--- config.mk ---
export PLATFORM = asap7
export DESIGN_NAME = multdiv_32
export DESIGN_NICKNAME = d
export VERILOG_FILES = /design/src/rtl/multdiv_pkg.sv /design/src/rtl/booth_step_32.sv /design/src/rtl/multdiv_32.sv
export SDC_FILE = /design/constraint.sdc
export NUM_CORES = 1
export LEC_CHECK = 0
export BUFFER_PORTS_ARGS = -buffer_cell BUFx2_ASAP7_75t_R
export CAP_MARGIN = 20
export CORE_MARGIN = 1
export CORE_UTILIZATION = 40
export CORNER = TC
export CTS_CLUSTER_DIAMETER = 40
export DETAILED_ROUTE_END_ITERATION = 10
export RECOVER_POWER = 50
export SLEW_MARGIN = 0
export SYNTH_ARGS = -nofsm -noshare
export SYNTH_HDL_FRONTEND = slang
export SYNTH_SLANG_ARGS = --single-unit
--- constraint.sdc ---
# times in ps, capacitances in fF
create_clock -name clock -period 1550 [get_ports clock]
set_input_delay 155 -clock clock [delete_from_list [all_inputs] [get_ports clock]]
set_output_delay 155 -clock clock [all_outputs]
set_load 2 [all_outputs]
--- src/rtl/multdiv_pkg.sv ---
// multdiv_pkg: shared widths, iteration count and FSM state encoding for multdiv_32
package multdiv_pkg;
  localparam int WIDTH = 32;
  localparam int ITERS = 32;
  localparam int CNT_W = 6;
  typedef enum logic [1:0] {IDLE, MULT, DIV, DONE} state_e;
endpackage

--- src/rtl/booth_step_32.sv ---
// booth_step_32: one radix-2 Booth iteration (add/sub + arithmetic right shift) on {acc, Q, q-1}
//   r_i : current 65-bit {acc[31:0], Q[31:0], q-1}
//   m_i : multiplicand
//   r_o : register after one add/sub and 1-bit arithmetic shift
module booth_step_32
  import multdiv_pkg::*;
(
  input  logic [2*WIDTH:0]  r_i,
  input  logic [WIDTH-1:0]  m_i,
  output logic [2*WIDTH:0]  r_o
);
  logic [WIDTH:0] acc_x, m_x, sum;
  // The sum is kept one bit wider so subtracting the most negative multiplicand
  // cannot overflow; the shift then folds that extra bit back into the register.
  assign acc_x = {r_i[2*WIDTH], r_i[2*WIDTH:WIDTH+1]};
  assign m_x   = {m_i[WIDTH-1], m_i};
  always_comb
    sum = (r_i[1:0] == 2'b01) ? acc_x + m_x :
          (r_i[1:0] == 2'b10) ? acc_x - m_x : acc_x;
  assign r_o = {sum, r_i[WIDTH:1]};
endmodule

--- src/rtl/multdiv_32.sv ---
// multdiv_32: multi-cycle signed 32-bit Booth multiply / restoring divide with registered result
//   clock, reset (async active-low)
//   data_operandA/B : operands latched on a start strobe
//   ctrl_MULT/DIV   : one-cycle start strobes (both high selects multiply)
//   data_result, data_exception : registered result and overflow / divide-by-zero flag
//   data_resultRDY  : one-cycle pulse when a result completes
module multdiv_32
  import multdiv_pkg::*;
(
  input  logic             clock,
  input  logic             reset,
  input  logic [WIDTH-1:0] data_operandA,
  input  logic [WIDTH-1:0] data_operandB,
  input  logic             ctrl_MULT,
  input  logic             ctrl_DIV,
  output logic [WIDTH-1:0] data_result,
  output logic             data_exception,
  output logic             data_resultRDY
);
  state_e             state_q, state_d;
  logic [CNT_W-1:0]   cnt_q, cnt_d;
  logic [2*WIDTH:0]   acc_q, acc_d, booth_r, div_r;
  logic [WIDTH-1:0]   m_q, m_d, res_q, res_d, a_mag, b_mag, quo, div_res;
  logic [2*WIDTH-1:0] prod;
  logic [WIDTH:0]     diff;
  logic               neg_q, neg_d, div0_q, div0_d, ovf_q, ovf_d, exc_q, exc_d;
  logic               start, take, mul_exc;

  booth_step_32 u_booth (.r_i(acc_q), .m_i(m_q), .r_o(booth_r));

  assign start = ctrl_MULT | ctrl_DIV;
  assign a_mag = data_operandA[WIDTH-1] ? -data_operandA : data_operandA;
  assign b_mag = data_operandB[WIDTH-1] ? -data_operandB : data_operandB;
  // Divide reuses the 65-bit register as {R[31:0], Q[31:0], unused}; {R, Q[31]} is the shifted partial remainder.
  assign diff  = acc_q[2*WIDTH:WIDTH] - {1'b0, m_q};
  assign take  = ~diff[WIDTH];
  assign div_r = {take ? diff[WIDTH-1:0] : acc_q[2*WIDTH-1:WIDTH], acc_q[WIDTH-1:1], take, 1'b0};
  assign prod    = acc_q[2*WIDTH:1];
  assign mul_exc = prod[2*WIDTH-1:WIDTH] != {WIDTH{prod[WIDTH-1]}};
  assign quo     = acc_q[WIDTH:1];
  assign div_res = div0_q ? '0 : neg_q ? -quo : quo;

  always_comb begin
    state_d = state_q;
    cnt_d   = cnt_q;
    acc_d   = acc_q;
    m_d     = m_q;
    neg_d   = neg_q;
    div0_d  = div0_q;
    ovf_d   = ovf_q;
    res_d   = res_q;
    exc_d   = exc_q;
    if (start) begin
      state_d = ctrl_MULT ? MULT : DIV;
      cnt_d   = '0;
      acc_d   = {{WIDTH{1'b0}}, ctrl_MULT ? data_operandB : a_mag, 1'b0};
      m_d     = ctrl_MULT ? data_operandA : b_mag;
      neg_d   = data_operandA[WIDTH-1] ^ data_operandB[WIDTH-1];
      div0_d  = data_operandB == '0;
      ovf_d   = (data_operandA == {1'b1, {(WIDTH-1){1'b0}}}) && (data_operandB == '1);
    end else begin
      case (state_q)
        MULT, DIV: begin
          if (cnt_q == CNT_W'(ITERS)) begin
            state_d = DONE;
            res_d   = state_q == MULT ? prod[WIDTH-1:0] : div_res;
            exc_d   = state_q == MULT ? mul_exc : (div0_q | ovf_q);
          end else begin
            cnt_d = cnt_q + 1'b1;
            acc_d = state_q == MULT ? booth_r : div_r;
          end
        end
        DONE:    state_d = IDLE;
        default: state_d = IDLE;
      endcase
    end
  end

  always_ff @(posedge clock or negedge reset)
    if (!reset) begin
      state_q <= IDLE;
      cnt_q   <= '0;
      acc_q   <= '0;
      m_q     <= '0;
      neg_q   <= 1'b0;
      div0_q  <= 1'b0;
      ovf_q   <= 1'b0;
      res_q   <= '0;
      exc_q   <= 1'b0;
    end else begin
      state_q <= state_d;
      cnt_q   <= cnt_d;
      acc_q   <= acc_d;
      m_q     <= m_d;
      neg_q   <= neg_d;
      div0_q  <= div0_d;
      ovf_q   <= ovf_d;
      res_q   <= res_d;
      exc_q   <= exc_d;
    end

  assign data_result    = res_q;
  assign data_exception = exc_q;
  assign data_resultRDY = state_q == DONE;
endmodule

Word level (Yosys, flattened, before mapping)
Index checks and enable logic that the tools add are counted.

Flip-flop bits (word level): 141. Logic and storage cells: 63.

Add/subtract/negate cells: 7. Eq/ne operators: 12. Multiplexer cells: 22. Bitwise gates (word level): 5. Reduce and logical (&&, ||, !) cells: 7.

Operators with widths (number): 65-bit two-way mux (4); 32-bit two-way mux (8); 32-bit negator (3); 33-bit two-way mux (2); 32-bit == test, second input constant (2); 32-bit by 32-bit adder with 33-bit output (1); 32-bit by 32-bit subtractor with 33-bit output (1); 33-bit by 32-bit subtractor with 33-bit output (1); 32-bit zero test (1); 32-bit != test (1); 6-bit two-way mux (3); 2-bit two-way mux (4); 6-bit by 1-bit adder with 6-bit output, second input constant (1); 2-bit == test, second input constant (3); 6-bit == test, second input constant (1); 3-bit AND reduction (2); 2-bit by 1-bit == test with 1-bit output, second input constant (2); 4-bit by 2-bit != test with 1-bit output, second input constant (1); 3-bit != test, second input constant (1); 2-bit != test, second input constant (1); 1-bit NOT (2); 1-bit bitwise OR (2); 2-bit AND reduction (1); 2-bit nonzero test (1); 4 further kinds (4).

Depth between registers and ports, before layout
Gate-level depths: netlist (run 1).

Depth in word-level cells: 7. Gate-level depth with buffers: 15. Gate-level depth less buffers: 13.

Modules after synthesis
Synthesis (run 1) repeated with hierarchy kept, for this count alone.

Cells, all modules: 2203. Area total of the unflattened synthesis: 263.140 um^2.

By module, submodules not included: multdiv_32 (times used 1, cells an instance 1471, area an instance 186.551 um^2); booth_step_32 (times used 1, cells an instance 732, area an instance 76.589 um^2).

Worst setup path after synthesis (run 1)
Ideal clock, no wire load.

Path kind: in2reg. Start: input data_operandB[0]. End: register m_q[31]. Library setup time: 23.1 ps. Arrival: 599.9 ps. Data required time: 1526.9 ps. Setup slack: 927.0 ps. Cell stages on the path: 12. Cells stage by stage: BUFx3 > OR5x1 > OR4x1 > OR3x1 > OR3x1 > OR3x1 > OR3x1 > OR3x1 > OR2x2 > OR4x1 > OA211x2 > AOI21x1.

Word-level cells in the longest chain between the ends: 3.

Ends and longest elaborated chain: start: declaration (RTL line multdiv_32.sv:13) `input logic [WIDTH-1:0] data_operandB,`; 32-bit negator (RTL line multdiv_32.sv:33) `assign b_mag = data_operandB[WIDTH-1] ? -data_operandB : data_operandB;`; 32-bit two-way mux (RTL line multdiv_32.sv:33); 32-bit two-way mux (RTL line multdiv_32.sv:57) `m_d = ctrl_MULT ? data_operandA : b_mag;`; end signal: assignment (RTL line multdiv_32.sv:94) `m_q <= m_d;`; end: declaration (RTL line multdiv_32.sv:23) `logic [WIDTH-1:0] m_q, m_d, res_q, res_d, a_mag, b_mag, quo, div_res;`.

Every way passes these cells. A chain may end at the register's enable or synchronous reset.

Worst setup path after layout (run 1)
Start: register acc_q[32]. End: register acc_q[43].

Word-level cells in the longest chain between the ends: 6.

Ends and longest elaborated chain: start: declaration (RTL line multdiv_32.sv:22) `logic [2*WIDTH:0] acc_q, acc_d, booth_r, div_r;`; start signal: assignment (RTL line multdiv_32.sv:83) `acc_q <= '0;`; start signal: assignment (RTL line multdiv_32.sv:93) `acc_q <= acc_d;`; 33-bit by 32-bit subtractor with 33-bit output (RTL line multdiv_32.sv:35) `assign diff = acc_q[2*WIDTH:WIDTH] - {1'b0, m_q};`; 32-bit two-way mux (RTL line multdiv_32.sv:37) `assign div_r = {take ? diff[WIDTH-1:0] : acc_q[2*WIDTH-1:WIDTH], acc_q[WIDTH-1:1], take, 1'b0};`; 65-bit two-way mux (RTL line multdiv_32.sv:70) `acc_d = state_q == MULT ? booth_r : div_r;`; 65-bit two-way mux (RTL line multdiv_32.sv:64) `if (cnt_q == CNT_W'(ITERS)) begin`; 65-bit two-way mux (RTL line multdiv_32.sv:62) `case (state_q)`; 65-bit two-way mux (RTL line multdiv_32.sv:53) `if (start) begin`.

Every way passes these cells. The select of a mux whose other input is x is not followed.

==> results of run 1 <==
[cells by family after synthesis]
family / after synthesis / share of synthesized area [%]
compound gates: 650 / 29.6
xor+xnor: 263 / 16.3
fa+ha+maj: 60 / 3.12
buf+inv: 302 / 6.96
flops: 141 / 20.6
other cells: 1 / 0.0169
simple gates: 671 / 23.4
[layout by cell type, fill, tap and decap left out, drive strengths merged, types with 26 or more instances in the layout]
cell type and count:
OA21 115, AO32 26, TIEHI 141, INV 149
AO21 168, NAND2 145, OAI22 35, MAJ 57
NOR2 34, XNOR2 197, AO222 30, AND4 32
AND2 156, OA211 82, OAI21 58, XOR2 66
DFFASRHQN 141, BUF 136, OR2 81, AO221 50
AND3 76, OR4 35, OR3 87
[worst min-delay path by stage]
stage	from	to	cells after the start
global route	data_result[12]	data_result[12]	1
floorplan	data_result[10]	data_result[10]	1
CTS	data_result[20]	data_result[20]	1
finish	data_result[20]	data_result[20]	1
detailed placement	data_result[20]	data_result[20]	1
global placement	data_result[10]	data_result[10]	1
[area by class of cell]
cell class,count,area (um2),area share [%]
Multi-Input combinational cell,1644,188,68.1
Tie cell,141,6.17,2.24
Inverter,137,5.99,2.17
Clock buffer,20,5.76,2.09
Tap cell,236,6.88,2.50
Timing Repair Buffer,116,8.69,3.15
Clock inverter,12,1.06,0.386
Sequential cell,141,53.5,19.4
[metal layers]
metal | vias to the layer above | wire length (um) | GRT usage, %
M7 | - | 0 | 0
M6 | 0 | 0 | 0
M5 | 0 | 147 | 1.99
M4 | 125 | 757 | 2.59
M3 | 1429 | 3460 | 21.9
M2 | 12100 | 2780 | 27.2
M1 | 7542 | - | -
[stage by stage]
step	utilization, %	hold slack [ps]	area (um2)	std cells
final	42.7	56.1	276	2447
after global routing	42.7	58.3	276	2447
after CTS	42.7	56.6	276	2447
after detailed placement	41.7	56.9	269	2415
after global placement	41.7	56.8	269	2415
after floorplan	-	55.0	265	2228
[flip-flops by register name, summed over array words and instances, names as in the netlist]
signal	cells
data_result	32
m_q	32
acc_q	65
neg_q	1
data_exception	1
div0_q	1
cnt_q	6
ovf_q	1
state_q	2
[critical path: cells and delay by family (launching register included)]
kind	cells	cell delay [ps]
compound gates	6	220
simple gates	3	134
flops	1	112
xor+xnor	1	37
fa+ha+maj	2	64
[power groups by stage]
stage | combinational (W) | sequential [W] | clock, W
2_1_floorplan | 0.000188 | 0.0000999 | 0
3_3_place_gp | 0.000196 | 0.000116 | 0
3_5_place_dp | 0.000197 | 0.000117 | 0
4_1_cts | 0.000197 | 0.000115 | 0.000139
5_1_grt | 0.000206 | 0.000116 | 0.000142
6_report | 0.000199 | 0.000115 | 0.000138
==> flow_summary.html, run 1 <==
<table>
<tr><th>Metric</th><th>Value</th></tr>
<tr><th colspan="2">CTS</th></tr>
<tr><td>Post-CTS repair timing setup buffer count</td><td>0</td></tr>
<tr><td>H-Tree Depth</td><td>4</td></tr>
<tr><td>Number of clock sinks</td><td>141</td></tr>
<tr><td>CTS tree</td><td>done</td></tr>
<tr><td>Clock latency of the later-clocked register in the worst-skew pair</td><td>83 ps</td></tr>
<tr><td>Clock edge transition at the registers on the reported setup and hold paths</td><td>13 ps</td></tr>
<tr><td>Count of hold-fix buffers inserted at cts</td><td>0</td></tr>
<tr><td>Cts bufs inserted</td><td>17</td></tr>
<tr><td>Buffer depth of the longest clock path</td><td>2</td></tr>
<tr><td>PostCTS Resize Cnt</td><td>0</td></tr>
<tr><td>CTS root buf</td><td>BUFx8</td></tr>
<tr><th colspan="2">Power and ir drop</th></tr>
<tr><td>Fraction of power consumed by sequential logic</td><td>25.5%</td></tr>
<tr><td>Cell-internal power</td><td>0.000278 W</td></tr>
<tr><td>Worst IR drop on VDD</td><td>0.00112 V</td></tr>
<tr><td>Reported leakage power</td><td>225 nW</td></tr>
<tr><td>Relative contribution of the clock network to total power</td><td>30.5%</td></tr>
<tr><td>Total design power</td><td>0.000452 W</td></tr>
<tr><td>Fraction of power spent switching nets</td><td>38.5%</td></tr>
<tr><td>Power density relative to cell area</td><td>1640 mW/mm2</td></tr>
<tr><td>Proportion of power drawn by combinational gates</td><td>44.0%</td></tr>
<tr><td>Sw Pwr</td><td>0.000174 W</td></tr>
<tr><th colspan="2">Setup path</th></tr>
<tr><td>Origin of the critical flop-to-flop path</td><td>acc_q[32]</td></tr>
<tr><td>Setup crit start kind</td><td>register</td></tr>
<tr><td>Worst Setup EP</td><td>acc_q[43]</td></tr>
<tr><td>Number of cells traversed by the worst register-to-register path</td><td>12</td></tr>
<tr><td>Crit path max-delay cell type</td><td>DFFASRHQNx1</td></tr>
<tr><td>Category of the critical setup timing path</td><td>reg -&gt; reg</td></tr>
<tr><td>Arrival time of the worst setup path</td><td>672 ps</td></tr>
<tr><td>Data required, critical path</td><td>1606 ps</td></tr>
<tr><td>Max Fanout on Critical Path</td><td>35</td></tr>
<tr><td>Crit. Startpoint</td><td>acc_q[32]</td></tr>
<tr><td>Crit-path max cell delay</td><td>112 ps</td></tr>
<tr><td>Critical-path cell list</td><td>AND2x2 -&gt; FAx1 -&gt; MAJx2 -&gt; OA211x2 -&gt; OAI21x1 -&gt; AO211x2 -&gt; AND5x1 -&gt; AO211x2 -&gt; AND3x1 -&gt; XNOR2x2 -&gt; AO221x1 -&gt; AOI21x1</td></tr>
<tr><td>Most used cell along the critical path</td><td>AO211x2</td></tr>
<tr><td>R2r setup slk</td><td>934 ps</td></tr>
<tr><td>CP Capture Type</td><td>register</td></tr>
<tr><td>R2R Path End</td><td>acc_q[43]</td></tr>
<tr><th colspan="2">Placement</th></tr>
<tr><td>HPWL after detailed placement</td><td>5300 um</td></tr>
<tr><td>Global placement routability congestion</td><td>0.609</td></tr>
<tr><td>Pre-CTS setup slack</td><td>874 ps</td></tr>
<tr><td>Number of input and output port buffers inserted</td><td>101</td></tr>
<tr><th colspan="2">Drt</th></tr>
<tr><td>Remaining DRCs</td><td>0</td></tr>
<tr><td>Routed vias/inst</td><td>8.64</td></tr>
<tr><td>Average wire per cell in the routed design</td><td>2.92 um</td></tr>
<tr><td>DRT Wirelength</td><td>7150 um</td></tr>
<tr><td>DR vias</td><td>21100</td></tr>
<tr><td>Initial drt markers</td><td>506</td></tr>
<tr><td>Initial DRT Pass Iterations</td><td>5</td></tr>
<tr><td>Post-route ant nets</td><td>0</td></tr>
<tr><th colspan="2">STA</th></tr>
<tr><td>Period Utilization, post-route</td><td>39.7%</td></tr>
<tr><td>Max-slew violation count</td><td>83</td></tr>
<tr><td>Setup repair after global routing missed its margin</td><td>no</td></tr>
<tr><td>Largest clock skew in the final design</td><td>7.68 ps</td></tr>
<tr><td>Final critical-path required period</td><td>616 ps</td></tr>
<tr><td>Final setup slack of the worst path</td><td>934 ps</td></tr>
<tr><td>Transition time at the pin with the least slew margin</td><td>435 ps</td></tr>
<tr><td>Max-Slew Margin vs Limit</td><td>-36.1%</td></tr>
<tr><td>Accumulated negative setup slack</td><td>0 ps</td></tr>
<tr><td>Fmax</td><td>1620 MHz</td></tr>
<tr><td>Final setup fails</td><td>0</td></tr>
<tr><td>Final hold vios</td><td>0</td></tr>
<tr><th colspan="2">Yosys</th></tr>
<tr><td>Sequential cell area fraction in the yosys report</td><td>20.6%</td></tr>
<tr><td>Fraction of synthesized cell area taken by the top area cell type</td><td>20.6%</td></tr>
<tr><td>Most used flip-flop cell after synthesis</td><td>DFFASRHQNx1</td></tr>
<tr><td>Async S/R FF share, synth</td><td>100%</td></tr>
<tr><td>Count leader, synth</td><td>XNOR2x2</td></tr>
<tr><td>Area contributors post-synth</td><td>DFFASRHQNx1 (21%), XNOR2x2 (12%), AO21x1 (5.7%)</td></tr>
<tr><td>Count of warnings emitted by yosys</td><td>1</td></tr>
<tr><td>Number of flip-flops and latches in the synthesized netlist</td><td>141</td></tr>
<tr><td>Number of different library cells in the post-synthesis netlist</td><td>39</td></tr>
<tr><td>Synth Cell Area</td><td>259 um2</td></tr>
<tr><td>Synthesized area per cell</td><td>0.124 um2</td></tr>
<tr><td>Gate count of the mapped netlist</td><td>2088</td></tr>
<tr><td>Commonest cells in the synthesized netlist</td><td>XNOR2x2 (197), AO21x1 (168), BUFx2 (164)</td></tr>
<tr><td>Cell type with the largest total area after synthesis</td><td>DFFASRHQNx1</td></tr>
<tr><th colspan="2">Status</th></tr>
<tr><td>Result of the run</td><td>finished, violations left</td></tr>
<tr><td>Violated checks</td><td>slew limit</td></tr>
<tr><th colspan="2">Min path</th></tr>
<tr><td>Worst Hold Class</td><td>reg -&gt; reg</td></tr>
<tr><th colspan="2">Cells and area</th></tr>
<tr><td>Fraction of layout cells with a size suffix above 1</td><td>43.3%</td></tr>
<tr><td>Fill count</td><td>3374</td></tr>
<tr><td>Number of nets in the layout</td><td>2269</td></tr>
<tr><td>Antenna cells</td><td>0</td></tr>
<tr><td>Area added between synthesis and finish</td><td>6.35%</td></tr>
<tr><th colspan="2">Flow run</th></tr>
<tr><td>Maxcap violations</td><td>0</td></tr>
<tr><th colspan="2">Global routing</th></tr>
<tr><td>Via count of the first global-routing pass</td><td>18200</td></tr>
<tr><td>Wire length of the first global-routing pass</td><td>10600 um</td></tr>
<tr><td>Maximum number of pins on one net before global-route repair</td><td>83</td></tr>
<tr><td>Gr ovfl total</td><td>0</td></tr>
<tr><td>Total Routing Usage GR</td><td>11.0%</td></tr>
<tr><th colspan="2">Floorplanning</th></tr>
<tr><td>Chip width</td><td>27.5 um</td></tr>
<tr><td>Area enclosed by the die boundary</td><td>754 um2</td></tr>
<tr><td>CORE AREA</td><td>646 um2</td></tr>
<tr><td>Die Y</td><td>27.5 um</td></tr>
<tr><td>Count of boundary I/O pins</td><td>102</td></tr>
<tr><td>Initial standard-cell utilization of the core</td><td>40.2%</td></tr>
<tr><td>Number of placement rows</td><td>94</td></tr>
</table>
Power figures use the tool's default switching activity.
==> inputs of run 2 (changes only) <==
==> constraint.sdc (replaced) <==
# times in ps, capacitances in fF
create_clock -name clock -period 580 [get_ports clock]
set_input_delay 58 -clock clock [delete_from_list [all_inputs] [get_ports clock]]
set_output_delay 58 -clock clock [all_outputs]
set_load 2 [all_outputs]
==> flow_summary.html, run 2 (synthesis results as in run 1) <==
<table>
<tr><th>Metric</th><th>Value</th></tr>
<tr><th colspan="2">Drt</th></tr>
<tr><td>DR vias</td><td>21700 (+2.4%)</td></tr>
<tr><td>Remaining DRCs</td><td>0 (unchanged)</td></tr>
<tr><td>Initial DRT Pass Iterations</td><td>4 (-1)</td></tr>
<tr><td>Post-route ant nets</td><td>0 (unchanged)</td></tr>
<tr><td>Initial drt markers</td><td>540 (+6.7%)</td></tr>
<tr><td>DRT Wirelength</td><td>7260 um (+1.6%)</td></tr>
<tr><td>Routed vias/inst</td><td>8.57 (-0.85%)</td></tr>
<tr><td>Average wire per cell in the routed design</td><td>2.87 um (-1.6%)</td></tr>
<tr><th colspan="2">Cells and area</th></tr>
<tr><td>Antenna cells</td><td>0 (unchanged)</td></tr>
<tr><td>Most used cells in the layout excluding fill and tap cells</td><td>XNOR2x2 (197), AO21x1 (168), AND2x2 (156), NAND2x1 (145)</td></tr>
<tr><td>Most common cell after layout, fill and taps aside</td><td>XNOR2x2</td></tr>
<tr><td>Number of nets in the layout</td><td>2349 (+3.5%)</td></tr>
<tr><td>Largest register FFs</td><td>65 (unchanged)</td></tr>
<tr><td>Count of placed standard cells in the final layout, fillers left out</td><td>2527 (+3.3%)</td></tr>
<tr><td>Fraction of layout cells with a size suffix above 1</td><td>45.3% (+2.0 points)</td></tr>
<tr><td>Fill count</td><td>3432 (+1.7%)</td></tr>
<tr><td>Final design area excluding fillers</td><td>284 um2 (+2.9%)</td></tr>
<tr><td>Largest Register</td><td>acc_q</td></tr>
<tr><td>Area added between synthesis and finish</td><td>9.41%</td></tr>
<tr><th colspan="2">Status</th></tr>
<tr><td>Result of the run</td><td>finished, violations left</td></tr>
<tr><td>Violated checks</td><td>slew limit</td></tr>
<tr><th colspan="2">Global routing</th></tr>
<tr><td>Via count of the first global-routing pass</td><td>18600 (+2.0%)</td></tr>
<tr><td>Total Routing Usage GR</td><td>11.2% (+0.19 points)</td></tr>
<tr><td>Gr ovfl total</td><td>0 (unchanged)</td></tr>
<tr><td>Wire length of the first global-routing pass</td><td>10700 um (+1.8%)</td></tr>
<tr><td>Maximum number of pins on one net before global-route repair</td><td>80 (-3.6%)</td></tr>
<tr><th colspan="2">Power and ir drop</th></tr>
<tr><td>Total design power</td><td>0.00124 W (+170%)</td></tr>
<tr><td>Worst IR drop on VDD</td><td>0.00310 V (+180%)</td></tr>
<tr><td>Power density relative to cell area</td><td>4360 mW/mm2 (+170%)</td></tr>
<tr><td>Reported leakage power</td><td>238 nW (+5.6%)</td></tr>
<tr><th colspan="2">STA</th></tr>
<tr><td>Final setup fails</td><td>0 (unchanged)</td></tr>
<tr><td>Largest clock skew in the final design</td><td>12.8 ps (+5.14 ps)</td></tr>
<tr><td>Max-slew violation count</td><td>178 (+110%)</td></tr>
<tr><td>Final hold vios</td><td>0 (unchanged)</td></tr>
<tr><td>Final critical-path required period</td><td>545 ps (-71.0 ps)</td></tr>
<tr><td>Transition time at the pin with the least slew margin</td><td>403 ps (-32.8 ps)</td></tr>
<tr><td>Worst hold slack</td><td>6.82 ps (-49.3 ps)</td></tr>
<tr><td>Accumulated negative setup slack</td><td>0 ps (unchanged)</td></tr>
<tr><td>Fmax</td><td>1830 MHz (+13%)</td></tr>
<tr><td>Max-Slew Margin vs Limit</td><td>-25.8% (+10 points)</td></tr>
<tr><td>Period Utilization, post-route</td><td>94.0% (+54 points)</td></tr>
<tr><td>Setup repair after global routing missed its margin</td><td>no</td></tr>
<tr><th colspan="2">Floorplanning</th></tr>
<tr><td>CORE AREA</td><td>646 um2 (unchanged)</td></tr>
<tr><td>Count of boundary I/O pins</td><td>102 (unchanged)</td></tr>
<tr><td>Number of placement rows</td><td>94 (unchanged)</td></tr>
<tr><td>Initial standard-cell utilization of the core</td><td>40.2% (unchanged)</td></tr>
<tr><td>Die Y</td><td>27.5 um (unchanged)</td></tr>
<tr><td>Chip width</td><td>27.5 um (unchanged)</td></tr>
<tr><td>Area enclosed by the die boundary</td><td>754 um2 (unchanged)</td></tr>
<tr><th colspan="2">Setup path</th></tr>
<tr><td>Data required, critical path</td><td>634 ps (-972 ps)</td></tr>
<tr><td>CP Capture Type</td><td>register</td></tr>
<tr><td>Category of the critical setup timing path</td><td>reg -&gt; reg</td></tr>
<tr><td>Arrival time of the worst setup path</td><td>599 ps (-73 ps)</td></tr>
<tr><td>Max Fanout on Critical Path</td><td>20 (-43%)</td></tr>
<tr><td>Setup crit start kind</td><td>register</td></tr>
<tr><td>Number of cells traversed by the worst register-to-register path</td><td>14 (+2)</td></tr>
<tr><th colspan="2">CTS</th></tr>
<tr><td>PostCTS Resize Cnt</td><td>0 (unchanged)</td></tr>
<tr><td>Buffer depth of the longest clock path</td><td>2 (unchanged)</td></tr>
<tr><td>Cts bufs inserted</td><td>17 (unchanged)</td></tr>
<tr><td>Clock edge transition at the registers on the reported setup and hold paths</td><td>14 ps (about the same)</td></tr>
<tr><td>Number of clock sinks</td><td>141 (unchanged)</td></tr>
<tr><td>Clock latency of the later-clocked register in the worst-skew pair</td><td>87 ps (+4 ps)</td></tr>
<tr><td>H-Tree Depth</td><td>4 (unchanged)</td></tr>
<tr><td>CTS tree</td><td>done</td></tr>
<tr><td>CTS root buf</td><td>BUFx8</td></tr>
<tr><th colspan="2">Min path</th></tr>
<tr><td>Worst Hold Class</td><td>in -&gt; reg</td></tr>
<tr><td>Depth of the worst hold-timing path</td><td>2 (+1)</td></tr>
<tr><th colspan="2">Placement</th></tr>
<tr><td>Global placement routability congestion</td><td>0.615 (+1.0%)</td></tr>
<tr><td>HPWL after detailed placement</td><td>5520 um (+4.3%)</td></tr>
<tr><td>Number of input and output port buffers inserted</td><td>101 (unchanged)</td></tr>
<tr><td>Placed cell count</td><td>2492 (+3.2%)</td></tr>
<tr><td>Placed Instance Area</td><td>276 um2 (+2.6%)</td></tr>
<tr><th colspan="2">Flow run</th></tr>
<tr><td>Maxcap violations</td><td>0 (unchanged)</td></tr>
</table>
## run 2: cell count changes in the layout (fill, tap and decap cells not counted), sizes merged
cell,change
CKINVDC,+3
INV,-3
BUF,+80
## run 2: cell type report
class	count	area [um2]	area share, %
Clock buffer	20	5.79	2.04
Multi-Input combinational cell	1644	188	66.2
Inverter	137	5.99	2.11
Sequential cell	141	53.5	18.8
Clock inverter	12	1.88	0.663
Tap cell	236	6.88	2.43
Timing Repair Buffer	196	15.8	5.56
Tie cell	141	6.17	2.17
## run 2: final timing paths
path                                   startpoint              end  slack, ps
worst max-delay path                       m_q[0]        acc_q[47]         35
worst min-delay path            data_operandA[30]          m_q[30]          7
worst max register to register             m_q[0]        acc_q[47]         35
worst min register to register    data_result[12]  data_result[12]         57
max in group asynchronous                   reset        acc_q[56]        235
min in group asynchronous                   reset   data_result[4]         57
## run 2: critical path: stages, from the launching register on
cell         delay (ps)
DFFASRHQNx1          60
INVx1                25
AND2x2               29
FAx1                 25
MAJx2                38
OA211x2              38
OAI21x1              19
AO211x2              38
AND5x1               48
AO211x2              61
BUFx6f               37
AOI21x1              11
OR3x1                28
OA211x2              36
AOI211x1             15
## run 2: where the power goes
group / internal [W] / switching (W) / total [W]
clock: 0.000223 / 0.000158 / 0.000381
sequential: 0.000243 / 0.0000402 / 0.000283
combinational: 0.000293 / 0.000280 / 0.000573
total: 0.000759 / 0.000478 / 0.00124
## run 2: through the flow
| step | util [%] | setup slack (ps) |
|---|---|---|
| 2_1_floorplan | - | 54.0 |
| 3_3_place_gp | 42.7 | 32.4 |
| 3_5_place_dp | 42.7 | 29.5 |
| 4_1_cts | 44.0 | 38.7 |
| 5_1_grt | 43.9 | 17.0 |
| 6_report | 43.9 | 34.9 |
## run 2: per-layer routing
layer,vias up,wire [um],GRT usage (%)
M2,12300,2860,27.8
M5,2,173,2.15
M3,1486,3510,22.3
M7,-,0,0
M4,137,718,2.40
M1,7702,-,-
M6,0,3,0
## run 2: timing repair
action | CTS | global route
hold buffers | 2 | 1
hold endpoints to repair | 2 | 4
setup buffers | 0 | 0
==> inputs of run 3 (changes only) <==
--- a/config.mk
+++ b/config.mk
@@ -7,6 +7,7 @@
 export LEC_CHECK = 0
 export BUFFER_PORTS_ARGS = -buffer_cell BUFx2_ASAP7_75t_R
 export CAP_MARGIN = 20
+export CORE_ASPECT_RATIO = 1.5
 export CORE_MARGIN = 1
 export CORE_UTILIZATION = 40
 export CORNER = TC
==> flow_summary.html, run 3 (synthesis results as in run 1) <==
<table>
<tr><th>Metric</th><th>Value</th></tr>
<tr><th colspan="2">Floorplanning</th></tr>
<tr><td>CORE AREA</td><td>644 um2 (-0.26%)</td></tr>
<tr><td>Area enclosed by the die boundary</td><td>756 um2 (+0.27%)</td></tr>
<tr><td>Count of boundary I/O pins</td><td>102 (unchanged)</td></tr>
<tr><td>Initial standard-cell utilization of the core</td><td>40.3% (+0.10 points)</td></tr>
<tr><td>Number of placement rows</td><td>115 (+22%)</td></tr>
<tr><td>Chip width</td><td>22.8 um (-17%)</td></tr>
<tr><td>Die Y</td><td>33.2 um (+21%)</td></tr>
<tr><th colspan="2">Drt</th></tr>
<tr><td>DR vias</td><td>21600 (-0.18%)</td></tr>
<tr><td>Routed vias/inst</td><td>8.55 (-0.21%)</td></tr>
<tr><td>Initial drt markers</td><td>486 (-10%)</td></tr>
<tr><td>DRT Wirelength</td><td>7660 um (+5.4%)</td></tr>
<tr><td>Highest routed metal layer</td><td>M6</td></tr>
<tr><td>Remaining DRCs</td><td>0 (unchanged)</td></tr>
<tr><td>Routed length on M3</td><td>4340 um (+24%)</td></tr>
<tr><td>Average wire per cell in the routed design</td><td>3.03 um (+5.4%)</td></tr>
<tr><td>M4 wire length</td><td>631 um (-12%)</td></tr>
<tr><td>Post-route ant nets</td><td>0 (unchanged)</td></tr>
<tr><td>Initial DRT Pass Iterations</td><td>4 (unchanged)</td></tr>
<tr><td>Wire length on M2</td><td>2530 um (-11%)</td></tr>
<tr><th colspan="2">CTS</th></tr>
<tr><td>Number of clock sinks</td><td>141 (unchanged)</td></tr>
<tr><td>Count of hold-fix buffers inserted at cts</td><td>3 (+1)</td></tr>
<tr><td>H-Tree Depth</td><td>4 (unchanged)</td></tr>
<tr><td>Post-CTS repair timing setup buffer count</td><td>0 (unchanged)</td></tr>
<tr><td>CTS tree</td><td>done</td></tr>
<tr><td>Clock latency of the later-clocked register in the worst-skew pair</td><td>85 ps (-2 ps)</td></tr>
<tr><td>Clock edge transition at the registers on the reported setup and hold paths</td><td>13 ps (about the same)</td></tr>
<tr><td>Cts bufs inserted</td><td>17 (unchanged)</td></tr>
<tr><td>Buffer depth of the longest clock path</td><td>2 (unchanged)</td></tr>
<tr><td>PostCTS Resize Cnt</td><td>0 (unchanged)</td></tr>
<tr><td>CTS root buf</td><td>BUFx8</td></tr>
<tr><th colspan="2">Power and ir drop</th></tr>
<tr><td>Power density relative to cell area</td><td>4430 mW/mm2 (+1.5%)</td></tr>
<tr><td>Reported leakage power</td><td>240 nW (+0.84%)</td></tr>
<tr><td>Total design power</td><td>0.00126 W (+1.6%)</td></tr>
<tr><td>Worst IR drop on VDD</td><td>0.00223 V (-28%)</td></tr>
<tr><th colspan="2">STA</th></tr>
<tr><td>Final setup fails</td><td>0 (unchanged)</td></tr>
<tr><td>Transition time at the pin with the least slew margin</td><td>409 ps (+6.58 ps)</td></tr>
<tr><td>Accumulated negative setup slack</td><td>0 ps (unchanged)</td></tr>
<tr><td>Max-Slew Margin vs Limit</td><td>-27.9% (-2.1 points)</td></tr>
<tr><td>Final critical-path required period</td><td>554 ps (+9.11 ps)</td></tr>
<tr><td>Max-slew violation count</td><td>134 (-25%)</td></tr>
<tr><td>Setup repair after global routing missed its margin</td><td>no</td></tr>
<tr><td>Largest clock skew in the final design</td><td>10.0 ps (-2.77 ps)</td></tr>
<tr><td>Final hold vios</td><td>0 (unchanged)</td></tr>
<tr><td>Period Utilization, post-route</td><td>95.5% (+1.6 points)</td></tr>
<tr><td>Final setup slack of the worst path</td><td>25.8 ps (-9.11 ps)</td></tr>
<tr><td>Fmax</td><td>1800 MHz (-1.6%)</td></tr>
<tr><th colspan="2">Setup path</th></tr>
<tr><td>Origin of the critical flop-to-flop path</td><td>m_q[1]</td></tr>
<tr><td>CP Capture Type</td><td>register</td></tr>
<tr><td>Max Fanout on Critical Path</td><td>17 (-15%)</td></tr>
<tr><td>R2r setup slk</td><td>26 ps (-9 ps)</td></tr>
<tr><td>R2R Path End</td><td>acc_q[35]</td></tr>
<tr><td>Number of cells traversed by the worst register-to-register path</td><td>13 (-1)</td></tr>
<tr><td>Data required, critical path</td><td>652 ps (+18 ps)</td></tr>
<tr><td>Arrival time of the worst setup path</td><td>626 ps (+27 ps)</td></tr>
<tr><td>Setup crit start kind</td><td>register</td></tr>
<tr><td>Category of the critical setup timing path</td><td>reg -&gt; reg</td></tr>
<tr><th colspan="2">Placement</th></tr>
<tr><td>HPWL after detailed placement</td><td>5860 um (+6.1%)</td></tr>
<tr><td>Number of input and output port buffers inserted</td><td>101 (unchanged)</td></tr>
<tr><td>Pre-CTS setup slack</td><td>28.8 ps (-0.651 ps)</td></tr>
<tr><td>Global placement routability congestion</td><td>0.591 (-3.9%)</td></tr>
<tr><th colspan="2">Flow run</th></tr>
<tr><td>Maxcap violations</td><td>0 (unchanged)</td></tr>
<tr><th colspan="2">Min path</th></tr>
<tr><td>Depth of the worst hold-timing path</td><td>2 (unchanged)</td></tr>
<tr><td>Hold path start</td><td>data_operandA[11]</td></tr>
<tr><td>Endpoint of the worst hold path</td><td>m_q[11]</td></tr>
<tr><td>Worst Hold Class</td><td>in -&gt; reg</td></tr>
<tr><th colspan="2">Cells and area</th></tr>
<tr><td>Area added between synthesis and finish</td><td>9.51% (about the same)</td></tr>
<tr><td>Antenna cells</td><td>0 (unchanged)</td></tr>
<tr><td>Most common cell after layout, fill and taps aside</td><td>XNOR2x2</td></tr>
<tr><td>Largest Register</td><td>acc_q</td></tr>
<tr><td>Util after Layout</td><td>44.1% (+0.15 points)</td></tr>
<tr><td>Fraction of layout cells with a size suffix above 1</td><td>45.4% (+0.17 points)</td></tr>
<tr><td>Largest register FFs</td><td>65 (unchanged)</td></tr>
<tr><td>Number of nets in the layout</td><td>2356 (+0.30%)</td></tr>
<tr><td>Most used cells in the layout excluding fill and tap cells</td><td>XNOR2x2 (197), AO21x1 (168), AND2x2 (156), NAND2x1 (145)</td></tr>
<tr><th colspan="2">Status</th></tr>
<tr><td>Violated checks</td><td>slew limit</td></tr>
<tr><td>Result of the run</td><td>finished, violations left</td></tr>
<tr><th colspan="2">Global routing</th></tr>
<tr><td>Maximum number of pins on one net before global-route repair</td><td>83 (+3.8%)</td></tr>
<tr><td>Wire length of the first global-routing pass</td><td>11200 um (+4.6%)</td></tr>
<tr><td>Via count of the first global-routing pass</td><td>19200 (+3.4%)</td></tr>
<tr><td>Total Routing Usage GR</td><td>12.0% (+0.78 points)</td></tr>
<tr><td>Gr ovfl total</td><td>0 (unchanged)</td></tr>
</table>
run 3: layout make-up:
cell class | count | area [um2]
inverter | 137 | 5.99
tie | 141 | 6.17
fill | 3357 | 360
tap | 230 | 6.71
multi-input combinational | 1644 | 188
clock inverter | 9 | 0.860
sequential | 141 | 53.5
timing repair buffer | 203 | 16.5
clock buffer | 23 | 6.50
run 3: worst max-delay path by stage:
stage                      from        end  slack (ps)
2_1_floorplan  data_operandB[0]    m_q[31]          54
3_5_place_dp   data_operandB[3]    m_q[31]          29
3_3_place_gp   data_operandB[3]    m_q[31]          31
6_report                 m_q[1]  acc_q[35]          26
4_1_cts                  m_q[1]  acc_q[35]          29
5_1_grt                  m_q[1]  acc_q[35]          17
run 3: critical path: stages (launching register included):
cell	delay, ps
DFFASRHQNx1	71
INVx1	36
FAx1	38
MAJx2	39
OA211x2	38
OAI21x1	19
AO211x2	41
AND5x1	49
AO211x2	53
BUFx3	37
AND2x2	23
XNOR2x2	34
OA211x2	31
AO21x1	24
run 3: stage by stage:
stage | instance area (um2) | instances | hold WS (ps)
final | 284 | 2528 | 6.01
after global routing | 284 | 2528 | 2.32
after CTS | 284 | 2528 | 0.359
after detailed placement | 277 | 2493 | 56.4
after global placement | 277 | 2493 | 56.4
after floorplan | 265 | 2228 | 36.8
run 3: where the power goes:
| part | switching, W | internal (W) |
|---|---|---|
| registers | 0.0000422 | 0.000243 |
| clock network | 0.000148 | 0.000245 |
| logic | 0.000283 | 0.000294 |
| total | 0.000474 | 0.000783 |
run 3: metal layers:
layer	vias to the layer above	track usage, %
M7	-	0
M6	0	0
M5	2	2.05
M4	141	1.87
M3	1380	28.3
M2	12400	25.0
M1	7716	-
